## src/rtl/stall_control.sv

```systemverilog
// Pipeline hazard and stall controller for the LC-3b five-stage pipeline.
// Owns the RUN/DRAIN redirect FSM, the held redirect target and perf counters.
module stall_control (
    input  logic        clk,
    input  logic        reset,
    input  logic        id_uses_sr1,
    input  logic        id_uses_sr2,
    input  logic [2:0]  id_src1,
    input  logic [2:0]  id_src2,
    input  logic        ex_load,
    input  logic        ex_regfile_write,
    input  logic [2:0]  ex_dest,
    input  logic        imem_read,
    input  logic        imem_resp,
    input  logic        dmem_read,
    input  logic        dmem_write,
    input  logic        dmem_resp,
    input  logic        branch_taken,
    input  logic [15:0] branch_target,
    output logic        pc_load,
    output logic        if_id_load,
    output logic        id_ex_load,
    output logic        ex_mem_load,
    output logic        mem_wb_load,
    output logic        if_id_bubble,
    output logic        id_ex_bubble,
    output logic        ex_mem_bubble,
    output logic        mem_wb_bubble,
    output logic        pc_redirect_sel,
    output logic [15:0] pc_redirect_target,
    output logic        drain_active,
    output logic [15:0] stall_count,
    output logic [15:0] flush_count
);

    typedef enum logic {
        RUN   = 1'b0,
        DRAIN = 1'b1
    } state_t;

    state_t      state;
    state_t      state_next;
    logic [15:0] target_q;
    logic [15:0] target_next;
    logic        stall_inc;
    logic        flush_inc;

    logic dmem_busy;
    logic imem_busy;
    logic src1_hit;
    logic src2_hit;
    logic load_use;

    assign dmem_busy = (dmem_read | dmem_write) & ~dmem_resp;
    assign imem_busy = imem_read & ~imem_resp;
    assign src1_hit  = id_uses_sr1 & (id_src1 == ex_dest);
    assign src2_hit  = id_uses_sr2 & (id_src2 == ex_dest);
    assign load_use  = ex_load & ex_regfile_write & (src1_hit | src2_hit);

    always_comb begin
        pc_load            = 1'b1;
        if_id_load         = 1'b1;
        id_ex_load         = 1'b1;
        ex_mem_load        = 1'b1;
        mem_wb_load        = 1'b1;
        if_id_bubble       = 1'b0;
        id_ex_bubble       = 1'b0;
        ex_mem_bubble      = 1'b0;
        mem_wb_bubble      = 1'b0;
        pc_redirect_sel    = 1'b0;
        pc_redirect_target = branch_target;
        drain_active       = (state == DRAIN);
        state_next         = state;
        target_next        = target_q;
        stall_inc          = 1'b0;
        flush_inc          = 1'b0;

        if (reset) begin
            pc_load      = 1'b0;
            if_id_load   = 1'b0;
            id_ex_load   = 1'b0;
            ex_mem_load  = 1'b0;
            mem_wb_load  = 1'b0;
            drain_active = 1'b0;
            state_next   = RUN;
            target_next  = 16'h0000;
        end else begin
            case (state)
                RUN: begin
                    if (dmem_busy) begin
                        pc_load       = 1'b0;
                        if_id_load    = 1'b0;
                        id_ex_load    = 1'b0;
                        ex_mem_load   = 1'b0;
                        mem_wb_bubble = 1'b1;
                        stall_inc     = 1'b1;
                    end else if (branch_taken) begin
                        if_id_bubble  = 1'b1;
                        id_ex_bubble  = 1'b1;
                        ex_mem_bubble = 1'b1;
                        flush_inc     = 1'b1;
                        if (!imem_busy) begin
                            pc_redirect_sel = 1'b1;
                        end else begin
                            // fetch in flight: hold target until it lands
                            pc_load     = 1'b0;
                            target_next = branch_target;
                            state_next  = DRAIN;
                        end
                    end else if (load_use) begin
                        pc_load      = 1'b0;
                        if_id_load   = 1'b0;
                        id_ex_bubble = 1'b1;
                        stall_inc    = 1'b1;
                    end else if (imem_busy) begin
                        pc_load      = 1'b0;
                        if_id_bubble = 1'b1;
                        stall_inc    = 1'b1;
                    end
                end
                DRAIN: begin
                    pc_redirect_target = target_q;
                    pc_load            = 1'b0;
                    if_id_bubble       = 1'b1;
                    stall_inc          = 1'b1;
                    if (dmem_busy) begin
                        if_id_load    = 1'b0;
                        id_ex_load    = 1'b0;
                        ex_mem_load   = 1'b0;
                        mem_wb_bubble = 1'b1;
                    end else if (imem_resp) begin
                        // stale fetch word is discarded via if_id_bubble
                        pc_load         = 1'b1;
                        pc_redirect_sel = 1'b1;
                        state_next      = RUN;
                    end
                end
                default: state_next = RUN;
            endcase
        end
    end

    always_ff @(posedge clk) begin
        if (reset) begin
            state       <= RUN;
            target_q    <= 16'h0000;
            stall_count <= 16'h0000;
            flush_count <= 16'h0000;
        end else begin
            state    <= state_next;
            target_q <= target_next;
            if (stall_inc && stall_count != 16'hFFFF)
                stall_count <= stall_count + 16'h0001;
            if (flush_inc && flush_count != 16'hFFFF)
                flush_count <= flush_count + 16'h0001;
        end
    end

endmodule

```

## config.mk

```make
export PLATFORM = ihp-sg13g2
export DESIGN_NAME = stall_control
export DESIGN_NICKNAME = d
export VERILOG_FILES = /design/src/rtl/stall_control.sv
export SDC_FILE = /design/constraint.sdc
export NUM_CORES = 1
export LEC_CHECK = 0
export ABC_AREA = 0
export BUFFER_PORTS_ARGS = -buffer_cell sg13g2_buf_2
export CAP_MARGIN = 20
export CORE_ASPECT_RATIO = 0.75
export CORE_UTILIZATION = 57
export CTS_CLUSTER_SIZE = 7
export DETAILED_ROUTE_END_ITERATION = 10
export PLACE_DENSITY_LB_ADDON = 0.08
export SETUP_SLACK_MARGIN = 0.5
export SYNTH_ARGS = -nofsm -noshare
export SYNTH_HDL_FRONTEND = slang
export SYNTH_SLANG_ARGS = --single-unit
```

## constraint.sdc

```tcl
create_clock -name clk -period 3 [get_ports clk]
set_clock_uncertainty 0.1 [all_clocks]
set_input_delay 0.45 -clock clk [delete_from_list [all_inputs] [get_ports clk]]
set_output_delay 0.45 -clock clk [all_outputs]
set_load 0.1 [all_outputs]
```

# After elaboration in Yosys (flattened, before gate mapping)
# Index checks and enable logic that the tools add are counted.
# totals
reg_bits	49
inputBits	37
output_inout_bits	59
word_cells	75
# op_classes
add_sub_neg	2
n_eq_ne	4
mux	50
bitwise	12
n_reduce_logical	3
# ops
op	n
$mux W1	42
$add A16 B1 Y16 const B	2
$mux W16	2
$ne A16 B16 Y1 const B	2
$pmux W1 S2	6
$and A1 B1 Y1	6
$eq A3 B3 Y1	2
$not A1 Y1	4
$reduce_and A4 Y1	1
$logic_and A1 B1 Y1	2
$or A1 B1 Y1	2

# Logic depth before layout (Yosys ltp)
# Gate-level depths: netlist of run 1.
# logic_depth
depth_word	10
ltp_mapped	9
mapped_depth_nobuf	6

# Worst setup path before layout of run 1
# OpenSTA, ideal clock, no wires.
# synth_timing
path_kind	input to output
startpoint	in reset
endpoint	out pc_load
t_arrival_ns	2.631
t_required_ns	2.450
setup_slack_ns	-0.181
path_stages	5
path_buffers	1
path_cell_list	buf_8 -> inv_1 -> nand2_1 -> nor3_1 -> or2_1
# synth_via
elab_chain_len	1
# synth_rtl
element	line	rtl
start: declaration	5	input logic reset,
$mux W1	78	if (reset) begin
end: declaration	20	output logic pc_load,
# Every way passes these cells.

# Worst setup path in the final report of run 1
# layout_timing
startpoint	in ex_dest[1]
endpoint	out pc_load
# layout_via
elab_chain_len	9
elab_cells_between_ends	11
cone_classes	eq/ne: 2; mux: 5; bitwise: 4
# layout_rtl
element	line	rtl
start: declaration	12	input logic [2:0] ex_dest,
$eq A3 B3 Y1, on equally long branches	56, 57	
$and A1 B1 Y1, on equally long branches	56, 57	
$or A1 B1 Y1 *	58	assign load_use = ex_load & ex_regfile_write & (src1_hit | src2_hit);
$and A1 B1 Y1 *	58	
$mux W1 *	110	end else if (load_use) begin
$mux W1 *	97	end else if (branch_taken) begin
$mux W1 *	90	if (dmem_busy) begin
$pmux W1 S2 *	88	case (state)
$mux W1 *	78	
# Every way passes the cells marked *; elsewhere a longest branch is shown, timed or not.

==> flow_summary.toml, run 1 <==
[synthesis]
yosysUniqueCellTypes = 28
yosysTopAreaCellShare = 0.4696
syn_avg_cell_area_sq_um = 16.02
synth_seq_cells = 49
synth_comb_area_leader = "simple AND/OR/NAND/NOR gates"
synth.mux.area_fraction = 0.06745
netlist.top_cell.by_area = "dfrbpq_1"
synth-seq-area-share = 0.4696
yosys.area_share.simple = 0.2496
ys_top_cells_by_area = "dfrbpq_1 (47%), mux2_1 (6.7%), nand2_1 (6.5%), a21oi_1 (5.5%), nor2_1 (3.8%)"
synthesis.area_sq_um = 5111
synthXorXnorAreaFrac = 0.05680
synth_compound_area_frac = 0.1005
syn_inst = 319
ys_warn_count = 1

[grt]
grt_overflow = 0
grt_pass1_wl_um = 16700
grt_max_degree = 9
grt_usage = 0.08561
antenna_found_initial = 0
grt_pass1_vias = 2681

[layout]
multi_input_area_sq_um = 2433
nFillCells = 424
area_growth_syn_to_layout_pct = 26.30
n_antenna_cell = 0
nets = 512
drive_gt1_frac = 0.2438
regArea_sq_um = 2400

[placement]
hpwl_um = 8516
portBuffers = 95
dpl_worst_slack_ns = 1.017
gp_congestion = 0.4941

[critical_path]
path_delay_family = "simple AND/OR/NAND/NOR gates"
slowest_stage = "nand4_1"
critPathCaptureType = "primary output"
worst-path-buf-inv = 2
cp.required_ns = 2.45
critPathMaxFanout = 2
crit_chain = "buf_2 > xnor2_1 > nand4_1 > nand2_1 > and3_1 > nor3_1 > or2_2 > buf_2"
path_common_cell = "buf_2"
criticalPathCategory = "in2out"
cp-start-kind = "input pin"
crit_arrival_ns = 1.43
cpPeakStageDelay_ns = 0.19

[pwr]
irDropWorstVdd_mv = 2.880
power_density_nw_per_um2 = 210.1
p_leak_nw = 165.8
total_power_mw = 1.357

[die]
initial_utilization = 0.5909
die_width_um = 144.3
dieArea_sq_um = 16890
coreArea_sq_um = 8649
placementRows = 21
num_tap_cells = 0
boundaryPins = 96
die-height_um = 117.0

[cts]
cts_resized = 0
cts_sinks = 49
cts_made_buffers = 9
clk_latency_ns = 0.24
clockRootBuffer = "buf_4"
cts_tree = "built"
cts_setup_buffers = 0
path_clk_slew_ns = 0.05
ctsHoldBuffers = 0
cts.path.max_buffers = 2
cts.htree.levels = 3

[timing]
slew_violations = 0
relSlewSlack = 0.8556
period_needed_ns = 1.976
hold_violations = 0
drv_fanout = 0
rsz0062_at_grt = "no"
fmaxAchievable_ghz = 0.5060
tightest_slew_ns = 0.3621
post-route-period-util = 0.6588
setup_viol = 0
setup_slack_ns = 1.024
fin_tns_setup_ns = 0

[routing]
drtPass1Iterations = 4
vias = 2568
remaining_drc_errors = 0
viasPerCell = 5.350
drt-total-wl_um = 10280
antenna_left = 0
post_drt_wl_per_cell_um = 21.41
drt_iter0_drc = 156

[flow_run]
max_cap_viol_count = 0

[hold_path]
hold_class = "reg2reg"

[outcome]
status = "completed"
Yosys cell counts, drive strengths merged:
| cell type | count |
|---|---|
| o21ai | 10 |
| and3 | 5 |
| inv | 19 |
| and4 | 3 |
| a21o | 2 |
| or3 | 6 |
| nor2b | 4 |
| or2 | 6 |
| nand3 | 8 |
| nor4 | 3 |
| nand4 | 15 |
| dlygate4sd1 | 1 |
| and2 | 9 |
| mux2 | 19 |
| nand2 | 46 |
| dfrbpq | 49 |
| xnor2 | 11 |
| xor2 | 9 |
| nor2 | 27 |
| tiehi | 1 |
| a21oi | 39 |
| nor3 | 12 |
| buf | 15 |
tightest hold or removal path, stage by stage (launching register included):
cell	delay [ns]
dfrbpq_1	0.18
nand2_1	0.03
a21oi_1	0.06
state kept, by name, indices dropped and copies added, names as in the netlist:
| signal | count |
|---|---|
| flush_count | 16 |
| state | 1 |
| stall_count | 16 |
| target_q | 16 |
path summary, 6_finish.rpt:
| kind | start | depth (start not counted) | to | slack [ns] |
|---|---|---|---|---|
| min reg2reg | target_q[13] | 2 | target_q[13] | 0.21 |
| max reg2reg | stall_count[1] | 7 | stall_count[1] | 1.24 |
| max | ex_dest[1] | 8 | pc_load | 1.02 |
| min | target_q[13] | 2 | target_q[13] | 0.21 |
routing by layer:
| metal | GRT usage | wire, um |
|---|---|---|
| Metal2 | 0.2343 | 5877 |
| Metal3 | 0.1232 | 4185 |
| Metal4 | 0 | 215 |
| Metal5 | 0 | 0 |
power breakdown:
| part | internal, mW | switching [mW] | total, mW |
|---|---|---|---|
| sequential | 0.893 | 0.00574 | 0.899 |
| clock | 0.118 | 0.148 | 0.266 |
| combinational | 0.0486 | 0.144 | 0.192 |
cells by family after synthesis:
group / count (synthesis)
simple gates: 144
compound gates: 51
flops: 49
buf+inv: 35
xor+xnor: 20
mux: 19
other cells: 1
layout make-up:
class / instances / area share
Sequential cell: 49 / 0.3718
Timing Repair Buffer: 113 / 0.1537
Tie cell: 49 / 0.05509
Inverter: 19 / 0.01630
Clock inverter: 7 / 0.005902
Clock buffer: 9 / 0.02024
Multi-Input combinational cell: 234 / 0.3769
cell usage in the layout (no fill, tap or decap), drive strengths merged:
cell and instances:
a21o 2, a21oi 39, and2 9, and3 5, and4 3, buf 122, dfrbpq 49, inv 26
mux2 19, nand2 46, nand3 8, nand4 15, nor2 27, nor2b 4, nor3 12, nor4 3
o21ai 10, or2 6, or3 6, tiehi 49, xnor2 11, xor2 9
metrics by stage:
step | instance area, sq um | std cells | hold slack, ns | utilization
floorplan | 5470 | 367 | 0.1725 | -
global placement | 6287 | 464 | 0.1889 | 0.7269
detailed placement | 6287 | 464 | 0.1937 | 0.7269
CTS | 6456 | 480 | 0.2096 | 0.7464
global route | 6456 | 480 | 0.2232 | 0.7464
finish | 6456 | 480 | 0.2092 | 0.7464
Note: power is estimated with default switching activity, not from simulation.
==> inputs of run 2 (changes only) <==
--- a/config.mk
+++ b/config.mk
@@ -5,11 +5,11 @@
 export SDC_FILE = /design/constraint.sdc
 export NUM_CORES = 1
 export LEC_CHECK = 0
-export ABC_AREA = 0
+export ABC_AREA = 1
 export BUFFER_PORTS_ARGS = -buffer_cell sg13g2_buf_2
 export CAP_MARGIN = 20
 export CORE_ASPECT_RATIO = 0.75
-export CORE_UTILIZATION = 57
+export CORE_UTILIZATION = 53
 export CTS_CLUSTER_SIZE = 7
 export DETAILED_ROUTE_END_ITERATION = 10
 export PLACE_DENSITY_LB_ADDON = 0.08
==> constraint.sdc (replaced) <==
create_clock -name clk -period 2.07 [get_ports clk]
set_clock_uncertainty 0.1 [all_clocks]
set_input_delay 0.3105 -clock clk [delete_from_list [all_inputs] [get_ports clk]]
set_output_delay 0.3105 -clock clk [all_outputs]
set_load 0.1 [all_outputs]
==> flow_summary.toml, run 2 <==
[die]
dieArea_sq_um = 18060
coreArea_sq_um = 9460
placementRows = 22
die-height_um = 120.8
initial_utilization = 0.5502
boundaryPins = 96
die_width_um = 149.4
num_tap_cells = 0

[timing]
drv_fanout = 0
tightest_slew_ns = 0.2641
fmaxAchievable_ghz = 0.4799
hold_violations = 0
setup_slack_ns = -0.01361
setup_viol = 1
slew_violations = 0
period_needed_ns = 2.084
relSlewSlack = 0.8947
finalHoldWorstSlack_ns = 0.2012
rsz0062_at_grt = "yes"
post-route-period-util = 1.007

[synthesis]
yosysMostFrequentCell = "nor2_1"
syn_inst = 371
yosysUniqueCellTypes = 25
netlist.top_cell.by_area = "dfrbpq_1"
syn_avg_cell_area_sq_um = 14.03
synth-seq-area-share = 0.4611
synthTopCellsByCount = "nor2_1 (54), dfrbpq_1 (49), nand2_1 (47), a21oi_1 (42), nand3_1 (37)"
synth-main-ff-cell = "dfrbpq_1"
synth_seq_cells = 49
ys_warn_count = 1
ys_top_cells_by_area = "dfrbpq_1 (46%), nor2_1 (7.5%), a21oi_1 (7.3%), nand2_1 (6.6%), nand3_1 (6.4%)"
synthesis.area_sq_um = 5206
yosysTopAreaCellShare = 0.4611

[routing]
antenna_left = 0
drtPass1Iterations = 5
remaining_drc_errors = 0
viasPerCell = 6.239
metal4_length_um = 4081
top_layer = "Metal5"
wl_metal2_um = 9274
drt-total-wl_um = 21040
wl_metal3_um = 7615
vias = 4236
drt_iter0_drc = 500
post_drt_wl_per_cell_um = 30.98

[layout]
final_common_cell = "buf_1"
nFillCells = 188
finalInstanceArea_sq_um = 8871
instances_no_fill = 679
nets = 711
final_cell_mix = "buf_1 (129), buf_2 (88), tiehi (49), inv_1 (39), dfrbpq_1 (39)"
drive_gt1_frac = 0.3520
reg_top3 = "flush_count x16, stall_count x16, target_q x16"
utilization = 0.9377
n_antenna_cell = 0
area_growth_syn_to_layout_pct = 70.41

[placement]
hpwl_um = 8694
placed_area_sq_um = 6951
place_inst = 528
portBuffers = 95
gp_congestion = 0.5306

[cts]
cts_tree = "built"
cts.path.max_buffers = 2
cts.htree.levels = 3
cts_sinks = 49
clk_latency_ns = 0.24
cts_made_buffers = 9
clockRootBuffer = "buf_4"
ctsHoldBuffers = 0
path_clk_slew_ns = 0.06

[pwr]
p_leak_nw = 143.2
power_density_nw_per_um2 = 258.6
irDropWorstVdd_mv = 4.651
total_power_mw = 2.294

[critical_path]
cp-start-kind = "flop"
cp.required_ns = 2.07
r2r_cells = 17
critPathCaptureType = "flop"
critPathMaxFanout = 3
crit_arrival_ns = 2.08
criticalPathCategory = "reg2reg"

[hold_path]
hold_class = "in2reg"
hold_depth = 3

[grt]
grt_overflow = 0
antenna_found_initial = 0
grt_usage = 0.1203
grt_max_degree = 9
grt_pass1_vias = 3537
grt_pass1_wl_um = 24250

[outcome]
violations = "setup timing"
status = "finished with violations"

[flow_run]
max_cap_viol_count = 0
## run 2: cell types whose count changed in the layout (fill, tap and decap cells not counted), moves of 14 or more
cell	previous run	this run
buf_1	18	129
nor2_2	0	30
nand3_1	8	37
buf_8	0	24
mux2_1	19	0
nand2_2	0	17
a21oi_2	8	23
inv_1	25	39
## run 2: final cells by class
cell class / instances / area [sq um] / area share
repair buffers: 263 / 2990 / 0.3371
clock buffers: 9 / 130.6 / 0.01473
flip-flops and latches: 49 / 2419 / 0.2727
multi-input cells: 264 / 2709 / 0.3054
clock inverters: 7 / 38.10 / 0.004295
inverters: 38 / 228.6 / 0.02577
tie cells: 49 / 355.6 / 0.04009
## run 2: timing repair
action | in CTS | in global routing
setup buffers | 101 | 34
pin swaps | 26 | 37
gates resized for setup | 40 | 84
setup endpoints to repair | 53 | 54
## run 2: critical path, cell delays in order, from the launching register on
cell and delay, ns:
dfrbpq_2 0.21, nand2_2 0.07, nor2_2 0.08, nand2_2 0.07, nor2_2 0.10, nand2_2 0.08
nor2_2 0.09, nand2_2 0.07, nor2_2 0.08, nand4_1 0.18, nor3_2 0.19, buf_1 0.12
buf_1 0.10, buf_2 0.11, nand2_2 0.07, nor2_2 0.08, nor2_1 0.06, nor2_1 0.09
## run 2: worst paths after layout
path	from	endpoint	slack [ns]
worst max-delay path	stall_count[0]	stall_count[15]	-0.01
worst min-delay path	branch_target[3]	target_q[3]	0.20
worst max register to register	stall_count[0]	stall_count[15]	-0.01
worst min register to register	target_q[3]	target_q[3]	0.22
## run 2: metrics by stage
stage | setup TNS, ns | setup slack [ns]
2_1_floorplan | 0 | 0.02753
3_3_place_gp | 0 | 0.1353
3_5_place_dp | 0 | 0.06404
4_1_cts | 0 | 0.4258
5_1_grt | -0.1748 | -0.1216
6_report | -0.01361 | -0.01361
## run 2: cell families after synthesis
logic type / synth area share
DFF: 0.4611
and+or+nand+nor: 0.2729
AOI/OAI and AO/OA: 0.1244
other: 0.001394
buffers and inverters: 0.07320
xor gates and xnor gates: 0.06692
## run 2: power breakdown
part | switching (mW) | total (mW) | internal [mW]
Clock | 0.255 | 0.427 | 0.172
Combinational | 0.348 | 0.536 | 0.187
Sequential | 0.0174 | 1.33 | 1.31
Total | 0.621 | 2.29 | 1.67
## run 2: metal layers
metal | GRT usage | up-vias
Metal3 | 0.1555 | 442
Metal5 | 0 | -
Metal1 | - | 1802
Metal4 | 0.03048 | 14
Metal2 | 0.3200 | 1978
==> inputs of run 3 (changes only) <==
--- a/config.mk
+++ b/config.mk
@@ -12,6 +12,7 @@
 export CORE_UTILIZATION = 53
 export CTS_CLUSTER_SIZE = 7
 export DETAILED_ROUTE_END_ITERATION = 10
+export MAX_ROUTING_LAYER = Metal4
 export PLACE_DENSITY_LB_ADDON = 0.08
 export SETUP_SLACK_MARGIN = 0.5
 export SYNTH_ARGS = -nofsm -noshare
==> flow_summary.toml, run 3 (same netlist as run 2, synthesis figures left out) <==
[pwr]
swShare = 0.2740
power_density_nw_per_um2 = 260.0
irDropWorstVdd_mv = 7.074
p_leak_nw = 145.4
internal_power_mw = 1.673
p_switching_mw = 0.6315
power_frac_clock = 0.186
pwr-share-seq = 0.579
pwr-share-comb = 0.236

[critical_path]
criticalPathCategory = "reg2reg"
r2r-end = "stall_count[3]"
critPathCaptureType = "flop"
crit_end = "stall_count[3]"
crit_arrival_ns = 2.20
r2r_cells = 20
rrSetupSlack_ns = -0.1
cp.required_ns = 2.10
rr_startpoint = "stall_count[0]"
setup.worst_path.start = "stall_count[0]"
critPathMaxFanout = 2
cp-start-kind = "flop"

[timing]
post-route-period-util = 1.046
slew_violations = 0
tightest_slew_ns = 0.2748
rsz0062_at_grt = "yes"
hold_violations = 0
fmaxAchievable_ghz = 0.4618
relSlewSlack = 0.8904
setup_viol = 1
period_needed_ns = 2.165
drv_fanout = 0
setup_slack_ns = -0.09522

[routing]
antenna_left = 0
vias = 4398
drt_iter0_drc = 517
remaining_drc_errors = 0
drt-total-wl_um = 22010
post_drt_wl_per_cell_um = 32.42
viasPerCell = 6.477
drtPass1Iterations = 5

[placement]
hpwl_um = 8694
gp_congestion = 0.6658
place_inst = 528
placed_area_sq_um = 6951
dpl_worst_slack_ns = 0.06404
portBuffers = 95

[layout]
n_antenna_cell = 0
nFillCells = 180
reg_top3 = "flush_count x16, stall_count x16, target_q x16"
utilization = 0.9371
nets = 711
final_common_cell = "buf_1"
finalInstanceArea_sq_um = 8865
area_growth_syn_to_layout_pct = 70.30
drive_gt1_frac = 0.3490
regArea_sq_um = 2419
final_cell_mix = "buf_1 (130), buf_2 (87), tiehi (49), inv_1 (39), dfrbpq_1 (39)"
instances_no_fill = 679
multi_input_area_sq_um = 2705

[hold_path]
hold_class = "in2reg"

[die]
die-height_um = 120.8
num_tap_cells = 0
initial_utilization = 0.5502
coreArea_sq_um = 9460
placementRows = 22
dieArea_sq_um = 18060
boundaryPins = 96
die_width_um = 149.4

[outcome]
violations = "setup timing"
status = "finished with violations"

[cts]
clockRootBuffer = "buf_4"
cts.htree.levels = 3
clk_latency_ns = 0.25
path_clk_slew_ns = 0.06
cts_made_buffers = 9
cts_sinks = 49
cts.path.max_buffers = 2
cts_tree = "built"

[grt]
antenna_found_initial = 0
grt_pass1_wl_um = 24260
grt_pass1_vias = 3553
grt_overflow = 0
grt_max_degree = 9
grt_usage = 0.1670

[flow_run]
max_cap_viol_count = 0
run 3: cell count changes in the layout (fill, tap and decap cells not counted):
cell | previous run | this run
buf_1 | 129 | 130
buf_2 | 88 | 87
nor2_2 | 30 | 29
nor2_1 | 26 | 27
run 3: cell type report:
type	count	share of cell area
timing repair buffer	263	0.3371
multi-input combinational	264	0.3052
sequential	49	0.2728
tie	49	0.04011
inverter	38	0.02579
clock buffer	9	0.01474
clock inverter	7	0.004298
run 3: metrics by stage:
stage / setup TNS, ns / hold WS, ns / power (mW)
after floorplan: 0 / 0.1813 / 1.633
after detailed placement: 0 / 0.1975 / 1.762
final: -0.09522 / 0.1741 / 2.305
after global routing: -0.1766 / 0.1586 / 2.354
after CTS: 0 / 0.1738 / 2.177
after global placement: 0 / 0.1910 / 1.755
run 3: power groups by stage:
stage	Combinational, mW	Clock [mW]	Sequential (mW)
CTS	0.452	0.396	1.33
detailed placement	0.411	0	1.35
global route	0.561	0.460	1.33
global placement	0.405	0	1.35
floorplan	0.228	0	1.41
finish	0.543	0.428	1.33
run 3: repair_timing:
| action | CTS | global route |
|---|---|---|
| hold endpoints to repair | 0 | 0 |
| setup buffers | 101 | 34 |
| hold buffers | 0 | 0 |
| gates resized for setup | 40 | 82 |
| pin swaps | 26 | 38 |
| endpoints found under the setup margin | 53 | 54 |
run 3: routing by layer:
| metal | wire [um] | vias to the layer above | GRT usage |
|---|---|---|---|
| Metal1 | - | 1805 | - |
| Metal2 | 9659 | 2040 | 0.3197 |
| Metal3 | 7957 | 553 | 0.1559 |
| Metal4 | 4397 | 0 | 0.02892 |
| Metal5 | 0 | - | - |
run 3: how the worst min path moves through the flow:
stage / from / end / slack, ns / cells past startpoint
3_3_place_gp: flush_count[3] / flush_count[3] / 0.19 / 2
2_1_floorplan: target_q[11] / target_q[11] / 0.18 / 2
3_5_place_dp: flush_count[3] / flush_count[3] / 0.20 / 2
6_report: branch_target[8] / target_q[8] / 0.17 / 3
5_1_grt: branch_target[2] / target_q[2] / 0.16 / 3
4_1_cts: branch_target[0] / target_q[0] / 0.17 / 3
run 3: critical path, cell delays in order, from the launching register on:
cell	delay [ns]
dfrbpq_2	0.22
nand2_2	0.08
nor2_2	0.09
buf_1	0.10
buf_1	0.07
buf_1	0.07
buf_1	0.08
buf_1	0.08
buf_1	0.09
buf_1	0.08
buf_1	0.09
buf_1	0.08
buf_1	0.07
buf_1	0.07
buf_1	0.06
buf_1	0.08
buf_1	0.10
xnor2_1	0.12
nand3_1	0.16
nand2_1	0.07
nor2_1	0.05
